[config.mk]
export PLATFORM = ihp-sg13g2
export DESIGN_NAME = recognition_reporter
export DESIGN_NICKNAME = d
export VERILOG_FILES = /design/src/rtl/recognition_reporter.sv
export SDC_FILE = /design/constraint.sdc
export NUM_CORES = 1
export LEC_CHECK = 0
export BUFFER_PORTS_ARGS = -buffer_cell sg13g2_buf_2
export CORE_MARGIN = 20
export CORE_UTILIZATION = 50
export DETAILED_ROUTE_END_ITERATION = 12
export PLACE_DENSITY_LB_ADDON = 0.15
export REMOVE_ABC_BUFFERS = 1
export SLEW_MARGIN = 20
export SYNTH_ARGS = -nofsm -noshare
export SYNTH_HDL_FRONTEND = slang
export SYNTH_SLANG_ARGS = --single-unit
[constraint.sdc]
create_clock -name clk -period 1.1 [get_ports clk]
set_clock_uncertainty 0.15 [all_clocks]
set_input_delay 0.11 -clock clk [delete_from_list [all_inputs] [get_ports clk]]
set_output_delay 0.11 -clock clk [all_outputs]
set_load 0.005 [all_outputs]
[src/rtl/recognition_reporter.sv]
// recognition_reporter: formats each recognition result as an ASCII line and streams it to a UART TX
module recognition_reporter #(
    parameter int SPEAKER_NUMBER = 4,
    parameter int DROP_CNT_WIDTH = 8
) (
    input  logic                      clk,
    input  logic                      rst,
    input  logic [2:0]                recognition_result,
    input  logic                      recognition_result_flag,
    input  logic                      tx_ready,
    output logic [7:0]                tx_data,
    output logic                      tx_valid,
    output logic                      busy,
    output logic [2:0]                last_result,
    output logic [DROP_CNT_WIDTH-1:0] drop_cnt
);
    typedef enum logic {IDLE, SEND} state_t;
    state_t r_state, w_next;
    logic [2:0] r_line, r_slot, r_idx, r_last;
    logic r_slot_full;
    logic [DROP_CNT_WIDTH-1:0] r_drop;
    logic w_xfer, w_end, w_open, w_load, w_to_line, w_store, w_drop;
    logic [7:0] w_digit, w_byte;
    assign w_xfer    = (r_state == SEND) & tx_ready;
    assign w_end     = w_xfer & (r_idx == 3'd6);
    // line register is free to take a new result: idle, or the final LF is leaving now
    assign w_open    = (r_state == IDLE) | w_end;
    assign w_load    = w_open & (r_slot_full | recognition_result_flag);
    assign w_to_line = w_open & ~r_slot_full & recognition_result_flag;
    // a slot being drained into the line this cycle can be refilled at the same time
    assign w_store   = recognition_result_flag & ~w_to_line & (~r_slot_full | w_open);
    assign w_drop    = recognition_result_flag & r_slot_full & ~w_open;
    assign w_digit   = (int'({29'b0, r_line}) < SPEAKER_NUMBER) ? 8'h30 + {5'b0, r_line} : 8'h3F;
    assign tx_valid    = r_state == SEND;
    assign tx_data     = tx_valid ? w_byte : 8'h00;
    assign busy        = tx_valid | r_slot_full;
    assign last_result = r_last;
    assign drop_cnt    = r_drop;
    // state register
    always_ff @(posedge clk) begin
        r_state <= rst ? IDLE : w_next;
    end
    // next state: start or chain a line whenever one is loaded, otherwise fall idle after LF
    always_comb begin
        w_next = r_state;
        w_next = w_load ? SEND : (w_end ? IDLE : r_state);
    end
    // byte selection for the current position in the line
    always_comb begin
        w_byte = 8'h00;
        case (r_idx)
            3'd0: w_byte = 8'h53;
            3'd1: w_byte = 8'h50;
            3'd2: w_byte = 8'h4B;
            3'd3: w_byte = 8'h3A;
            3'd4: w_byte = w_digit;
            3'd5: w_byte = 8'h0D;
            3'd6: w_byte = 8'h0A;
            default: w_byte = 8'h00;
        endcase
    end
    // line, pending slot, byte index and statistics
    always_ff @(posedge clk) begin
        if (rst) begin
            r_line      <= 3'b111;
            r_slot      <= 3'b000;
            r_slot_full <= 1'b0;
            r_idx       <= 3'd0;
            r_last      <= 3'b111;
            r_drop      <= '0;
        end else begin
            r_idx       <= w_open ? 3'd0 : (w_xfer ? r_idx + 3'd1 : r_idx);
            r_slot_full <= w_store | (r_slot_full & ~w_open);
            if (w_load)
                r_line <= r_slot_full ? r_slot : recognition_result;
            if (w_store)
                r_slot <= recognition_result;
            if (recognition_result_flag)
                r_last <= recognition_result;
            if (w_drop && r_drop != '1)
                r_drop <= r_drop + 1'b1;
        end
    end
endmodule

* Word-level counts from Yosys, hierarchy flattened
Index checks and enable logic that the tools add are counted.
** Storage, ports and cells
- Register bits after elaboration :: 22
** Operators by class
- $add $sub $neg :: 3
- $lt $le $gt $ge :: 1
- Equal/unequal tests :: 7
- Mux-type cells :: 6
- Bitwise logic cells :: 19
- Reduce and logical (&&, ||, !) cells :: 4
** Operator list (number)
- 7-bit one-hot mux with 7 select lines :: 1
- 1-bit AND :: 10
- 3-bit == test (second input constant) :: 3
- 8-bit by 1-bit adder with 8-bit output (second input constant) :: 1
- 8-bit two-way mux :: 1
- 8-bit != test (second input constant) :: 1
- 6-bit by 3-bit adder with 7-bit output (first input constant) :: 1
- 7-bit two-way mux :: 1
- 3-bit by 2-bit == test with 1-bit output (second input constant) :: 2
- 1-bit OR :: 5
- 1-bit inverter :: 4
- 3-bit by 1-bit adder with 3-bit output (second input constant) :: 1
- 3-bit by 1-bit == test with 1-bit output (second input constant) :: 1
- 3-bit logical NOT :: 1
- 3-bit < comparator (second input constant) :: 1
- 3-bit two-way mux :: 1
- 1-bit two-way mux :: 2
- 2-bit nonzero test :: 1
- 2-bit OR reduction :: 1
- 1-bit logical AND :: 1

* Logic depth before layout (Yosys ltp)
Gate-level depths: netlist of run 1.
- Depth after elaboration :: 9
- Gate-level depth with buffers :: 6
- Gate-level depth less buffers :: 4

* Worst setup path after synthesis of run 1
OpenSTA, ideal clock, no wires.
- Kind :: flip-flop to flip-flop
- Start :: register r_idx[1]
- End :: register r_slot[0]
- Setup time :: 118 ps
- Arrival time :: 854 ps
- Required time :: 832 ps
- Setup slack :: -22 ps
- Cell stages (with the launch flop) :: 6
- Path buffers :: 1
- Period minus slack after synthesis :: 1122 ps
- Path through :: dfrbpq_1 and2_2 buf_8 a21oi_2 mux2_2 mux2_1
** Between the ends
- Word-level cells in the longest chain between the ends :: 8
- Elaborated cells on any way between the ends :: 9
- Classes of those cells :: eq/ne (1); bitwise (8)
** RTL lines
- from (decl) :: line 19 : logic [2:0] r_line, r_slot, r_idx, r_last;
- from (signal assigned) :: line 72 : r_idx <= w_open ? 3'd0 : (w_xfer ? r_idx + 3'd1 : r_idx);
- 3-bit == test (*) :: line 25 : assign w_end = w_xfer & (r_idx == 3'd6);
- 1-bit AND (*) :: line 25
- 1-bit OR (*) :: line 27 : assign w_open = (r_state == IDLE) | w_end;
- 1-bit AND (2 in a row) :: line 29 : assign w_to_line = w_open & ~r_slot_full & recognition_result_flag;
- 1-bit inverter :: line 31 : assign w_store = recognition_result_flag & ~w_to_line & (~r_slot_full | w_open);
- 1-bit AND :: line 31
- 1-bit AND (*) :: line 31
- to (signal assigned) :: line 77 : r_slot <= recognition_result;
- to (decl) :: line 19
Mark *: on every way between the ends. The rest lies on a longest branch, timed or not.
A chain may end at the register's enable or synchronous reset.

* Worst setup path after layout of run 1
- Start :: register r_idx[2]
- End :: register r_slot[1]
Same word-level chain as after synthesis.

==> results of run 1 <==
-- worst max-delay path by stage --
stage              from     endpoint  slack [ns]  cells past startpoint
2_1_floorplan  r_idx[0]  drop_cnt[1]       -0.16                      4
3_3_place_gp   r_idx[0]  drop_cnt[4]        0.04                      5
3_5_place_dp   r_idx[0]  drop_cnt[1]      -0.005                      5
4_1_cts        r_idx[2]  drop_cnt[1]       -0.06                      6
5_1_grt        r_idx[2]   tx_data[3]       -0.14                      5
6_report       r_idx[2]    r_slot[1]       -0.07                      6
-- metal layers --
metal / global-route usage / routed length, µm
Metal5: 0 / 0
Metal4: 0 / 115
Metal3: 0.07975 / 1864
Metal2: 0.1384 / 2543
-- cell usage in the layout (no fill, tap or decap), types with 5 or more instances in the layout --
master	synthesis	layout
buf_8	2	5
a21oi_2	1	5
dfrbpq_1	22	18
nand3_1	9	9
a21oi_1	12	8
or2_1	6	6
buf_1	4	31
tiehi	1	22
mux2_1	10	10
a21o_1	5	5
buf_2	3	37
o21ai_1	7	7
nor2b_1	8	8
nor3_1	6	5
inv_1	8	9
nor2_1	7	7
-- power by group through the flow --
stage	Sequential, mW	Clock [mW]	Combinational [mW]
floorplan	1.12	0	0.0805
global placement	1.12	0	0.145
detailed placement	1.12	0	0.148
CTS	1.10	0.275	0.154
global route	1.10	0.299	0.180
finish	1.10	0.267	0.163
-- worst max-delay path: cells and delay by family (launching register included) --
kind	cells	cell delay (ns)
AOI/OAI and AO/OA	1	0.08
and+or+nand+nor	1	0.12
buffers and inverters	2	0.15
muxes	2	0.34
DFF	1	0.21
-- area by class of cell --
class                   instances  area, µm²
fillers                       215       1237
multi-input cells             102       1138
flip-flops and latches         22       1085
repair buffers                 69      647.7
tie cells                      23      166.9
inverters                       8      48.99
clock buffers                   5      45.36
clock inverters                 2      10.89
-- cell usage after synthesis (5+ instances only) --
cell type	n	area [µm²]
nor3_1	6	54.43
nand2_1	5	36.29
a21o_1	5	63.50
and2_1	6	54.43
o21ai_1	7	63.50
nand3_1	9	81.65
nor2b_1	8	72.58
or2_1	6	54.43
nor2_1	7	50.80
mux2_1	10	181.4
inv_1	8	43.55
a21oi_1	12	108.9
dfrbpq_1	22	1078
-- flip-flops by register name, summed over array words and instances (netlist names) --
signal and cells:
drop_cnt 8, last_result 3, r_idx 3, r_line 3, r_slot 3, r_slot_full 1, tx_valid 1
-- repair_timing --
item                                    CTS  global route
pin swaps                                 7            19
hold buffers                              0             0
endpoints found under the setup margin    9            21
gates resized for setup                  15            17
setup buffers                             5            10
-- cells by family (layout without fill, tap and decap cells) --
logic type | Yosys count | in the layout | synth area share
compound gates | 30 | 30 | 0.1356
other cells | 2 | 23 | 0.006163
xor+xnor | 2 | 2 | 0.01233
flops | 22 | 22 | 0.4576
mux | 11 | 11 | 0.08552
simple gates | 59 | 59 | 0.2342
buf+inv | 18 | 84 | 0.06857
==> impl_results.md, run 1 <==
- Initial Util: 0.5377
- Grt total ovfl: 0
- Failing checks: negative setup slack
- FF-to-FF path depth: 6
- Routability cong.: 0.5298
- Total CTS buffers: 5
- Final Instance Count excl. Fillers: 231
- Crit-path max cell delay: 0.21 ns
- F_max: 0.8528 GHz
- Total track usage: 0.05262
- Max-cap viol count: 0
- Final hold vios: 0
- Final #Nets: 238
- Slew margin rel.: 0.9255
- CTS tree: built
- Clk network pwr share: 0.174
- Clk root buf: buf_2
- Number of vias per cell: 5.294
- R2r setup slk: -0.07 ns
- I/O pin cnt: 28
- Seq/Total Area, Yosys: 0.4576
- Combinational Power Share: 0.106
- R2R Path Start: r_idx[2]
- Core area: 4380 µm²
- CTS Sinks: 22
- Crit path DAT: roughly 1.1 ns
- Routed Antenna Nets: 0
- Setup slack after placement: -0.005047 ns
- Ant. Diodes: 0
- HP Class: in2reg
- Crit Path Max Fanout: 3
- Sequential power share: 0.719
- DRC violations left: 0
- Final setup margin: -0.07262 ns
- Fin area: 3143 µm²
- YS warnings: 1
- # rows: 17
- Setup TNS: -0.6017 ns
- Wire per inst: 19.58 µm
- Largest net degree at the start of global routing: 9
- Max-slew violations: 0
- Power per cell area: between 400 and 500 nW/µm²
- Switching Power: 0.2617 mW
- Tap cells: 0
- Final WL: 4.523 mm
- Vias: 1223
- DRT Pass-1 Iters: 4
- Antenna violations before repair: 0
- Sw Ratio: 0.1708
- Crit start category: flop
- Crit Path Category: reg2reg
- Crit path time final: 1.173 ns
- Total power: 1.533 mW
- Cell count after synthesis: roughly 140
- LEAKAGE: 94.97 nW
- Reg2Reg Capture Point: r_slot[1]
- Longest Clk Path Bufs: 2
- Worst-Margin Slew: 0.1869 ns
- Post-synth cell types: 32
- Max stage delay cell, worst path: dfrbpq_2
- Die Span Y: around 110 µm
- Worst Hold Launch: recognition_result[2]
- Share of cells above drive strength 1: 0.2597
- Area Overhead vs Synth: 33.44%
- Vias in the first global route: about 1200
- Final setup viols: 17
- Iteration-0 DRC Markers: between 40 and 50
- Peak VDD IR: 6.945 mV
- IO buf count: 26
- DP Cell Count: 209
- RSZ-0062 raised after global routing: yes
- Critical Path RT: about 1.0 ns
- Top_reg_cell synth: dfrbpq_1
- Yosys reg bits: 22
- Global-route wire length before repair: 7.077 mm
- HPWL after DPL: 3.444 mm
- Htree depth: 2
- Post-layout util: 0.7175
- Die area: about 12000 µm²
- Status: complete, but fails checks
- WHS Path Cells: 3
- Mapped Avg Cell Area: ~16 µm²
- Max-fanout violation count: 0
- Post-synthesis cell area: 2355 µm²
- Period utilization: 1.066
- Clock Pin Slew Worst Setup and Hold Paths: approximately 0.08 ns
- Post-place instance area: 2830 µm²
- Die width: 108.6 µm
- Crit. End Element: flop
- Critical path, cell by cell: nor2b_2 -> buf_1 -> buf_2 -> a21oi_2 -> mux2_2 -> mux2_1
- Worst Hold Slack: 0.01804 ns
- Clock latency on the worst-skew pair: about 0.20 ns
- Int Pwr: roughly 1.3 mW
- Hold worst-path end: last_result[2]
Power figures use the tool's default switching activity.
==> run 2: changes to the inputs <==
- ABC_AREA: not set -> 1
- CORE_UTILIZATION: 50 -> 49
==> run 2 against run 1 <==
The run still ends with negative setup slack unresolved. Non-clock buffer count up 12. Cell count up 13%. First-iteration DRC count up 78%. Synthesized area down 7.7%. Sequential power about the same. Design area up 3.1%. Count of clock-buffer cells in the layout unchanged. Sequential share of layout area down 0.99 points. Via count up 7.3%. Largest cell class is now registers.
==> impl_results.md, run 2 <==
- IO buf count: 26
- Ant. Diodes: 0
- Period utilization: 1.073
- Sequential power share: 0.716
- Grt total ovfl: 0
- Max-slew violations: 0
- Post-place instance area: 2732 µm²
- Critical path, cell by cell: buf_8 -> o21ai_1 -> nor2b_2 -> a21oi_2 -> buf_2
- Worst Hold Launch: rst
- Die area: about 11000 µm²
- Multi-input gate area: 1029 µm²
- # rows: 16
- Final hold vios: 0
- Top_reg_cell synth: dfrbpq_1
- Die Span Y: 106.6 µm
- Total track usage: 0.05948
- Critical Path RT: 0.84 ns
- Setup TNS: -0.5356 ns
- Worst-Margin Slew: 0.1679 ns
- Post-synth top area cell: dfrbpq_1
- HPWL after DPL: 3.340 mm
- CTS Sinks: 22
- Most frequent cells in the layout: buf_2, buf_1, tiehi
- Status: complete, but fails checks
- Int Pwr: 1.281 mW
- Die width: 106.6 µm
- Peak VDD IR: 10.46 mV
- Total CTS buffers: 5
- Max reg flops: 8
- F_max: roughly 0.85 GHz
- Buf/Inv on CP: 2
- Filler Cell Count: 176
- Final setup margin: -0.08054 ns
- Power per cell area: between 400 and 500 nW/µm²
- HP Class: in2reg
- Max-fanout violation count: 0
- Longest Clk Path Bufs: 2
- Metal4 routed WL: 163 µm
- Sw Ratio: 0.1763
- Combinational Power Share: 0.115
- Number of vias per cell: 5.027
- YS warnings: 1
- Max-cap viol count: 0
- Area Overhead vs Synth: 49.08%
- Routed Antenna Nets: 0
- Clock latency on the worst-skew pair: 0.19 ns
- Htree depth: 2
- Global-route wire length before repair: 7.322 mm
- Wire per inst: 18.42 µm
- Initial Util: 0.5426
- Seq. cell area: 1087 µm²
- Crit Path Max Fanout: 4
- Slew margin rel.: 0.9330
- Clk root buf: buf_2
- Switching Power: 0.2744 mW
- Tap cells: 0
- Antenna violations before repair: 0
- Delay-heaviest family, CP: flip-flops
- Crit path time final: ~1.2 ns
- Vias: 1312
- Fin area: 3241 µm²
- I/O pin cnt: 28
- Share of cells above drive strength 1: 0.2950
- RSZ-0062 raised after global routing: yes
- Final WL: 4.807 mm
- Cell count after synthesis: 156
- Crit-path max cell delay: 0.21 ns
- Core area: 4006 µm²
- Max stage delay cell, worst path: dfrbpq_2
- DRT Pass-1 Iters: 4
- Most frequent cell after synthesis: nand2_1
- Top sig layer: Metal4
- Setup slack after placement: -0.06751 ns
- Final #Nets: 268
- Crit Path Category: reg2out
- Largest cells by area after synthesis: dfrbpq_1, nand2_1, a21oi_1, nor2_1, o21ai_1
- Final Instance Count excl. Fillers: about 260
- Post-synth top cells: nand2_1, dfrbpq_1, nor2_1
- Clock Pin Slew Worst Setup and Hold Paths: 0.07 ns
- Wl on Metal2: 2.573 mm
- DP Cell Count: around 220
- Crit start category: flop
- Post-synth cell types: 21
- Vias in the first global route: approximately 1200
- LEAKAGE: 68.76 nW
- CTS tree: built
- Worst Setup SP: r_idx[0]
- DRC violations left: 0
- Routability cong.: approximately 0.50
- R2R Path Start: r_idx[1]
- Metal3 Wirelength: just over 2 mm
- Synth top area share: 0.4958
- Post-synthesis cell area: 2174 µm²
- Mapped Avg Cell Area: 13.93 µm²
- Final setup viols: 16
- Yosys reg bits: 22
- Failing checks: negative setup slack
- Iteration-0 DRC Markers: 87
- Largest net degree at the start of global routing: 9
- Crit path DAT: approximately 0.9 ns
- Crit. End Element: output port
- Seq/Total Area, Yosys: 0.4958
- Clk network pwr share: 0.169
## run 2: cell count changes after synthesis, moves of 4 or more
| cell | previous run | this run |
|---|---|---|
| o21ai_1 | 7 | 13 |
| nand2_1 | 5 | 25 |
| mux2_1 | 10 | 0 |
| or2_1 | 6 | 0 |
| and2_1 | 6 | 0 |
| a21oi_1 | 12 | 19 |
| inv_1 | 8 | 19 |
| nor2_1 | 7 | 20 |
| nand2b_1 | 2 | 7 |
| a221oi_1 | 4 | 0 |
| a21o_1 | 5 | 1 |
| nor2b_1 | 8 | 3 |
## run 2: cell type report
class,count,area share
Sequential cell,22,0.3354
Multi-Input combinational cell,108,0.3175
Timing Repair Buffer,81,0.2380
Tie cell,23,0.05151
Inverter,20,0.04031
Clock buffer,5,0.01400
Clock inverter,2,0.003359
## run 2: through the flow
step           power, mW    util  hold WS [ns]
2_1_floorplan      1.199       -       0.01272
3_3_place_gp       1.272  0.6821        0.1301
3_5_place_dp       1.277  0.6821        0.1374
4_1_cts            1.545  0.7613       0.04690
5_1_grt            1.611  0.8089       0.06716
6_report           1.556  0.8089       0.05594
## run 2: per-layer routing
layer / vias to the layer above / GRT usage
Metal5: - / 0
Metal4: 0 / 0.001751
Metal2: 578 / 0.1581
Metal3: 32 / 0.08751
Metal1: 702 / -
## run 2: worst min-delay path: stages
cell and delay [ns]:
buf_2 0.07, inv_1 0.10, nand2_1 0.06, nor2_1 0.03
## run 2: power by group through the flow
stage          clock, mW  sequential, mW  combinational, mW
6_report           0.263            1.11              0.180
5_1_grt            0.300            1.11              0.199
4_1_cts            0.270            1.11              0.165
3_5_place_dp           0            1.13              0.147
3_3_place_gp           0            1.13              0.144
2_1_floorplan          0            1.13             0.0702
## run 2: kinds of logic after synthesis
logic type,synth area share
AO/OA/AOI/OAI,0.1394
XOR/XNOR,0.03339
buffers and inverters,0.06511
flip-flops,0.4958
other,0.006678
AND/OR/NAND/NOR,0.2596
## run 2: worst paths after layout
path / to / depth (start not counted) / slack (ns)
worst max-delay path: tx_data[3] / 5 / -0.08
worst min-delay path: r_slot[0] / 4 / 0.06
worst max register to register: drop_cnt[6] / 10 / -0.06
worst min register to register: last_result[2] / 2 / 0.16
## run 2: repair_timing
item	in CTS	in global routing
endpoints found under the setup margin	16	22
setup buffers	16	8
hold endpoints to repair	9	0
pin swaps	7	15
hold buffers	6	0
resized for setup	17	27
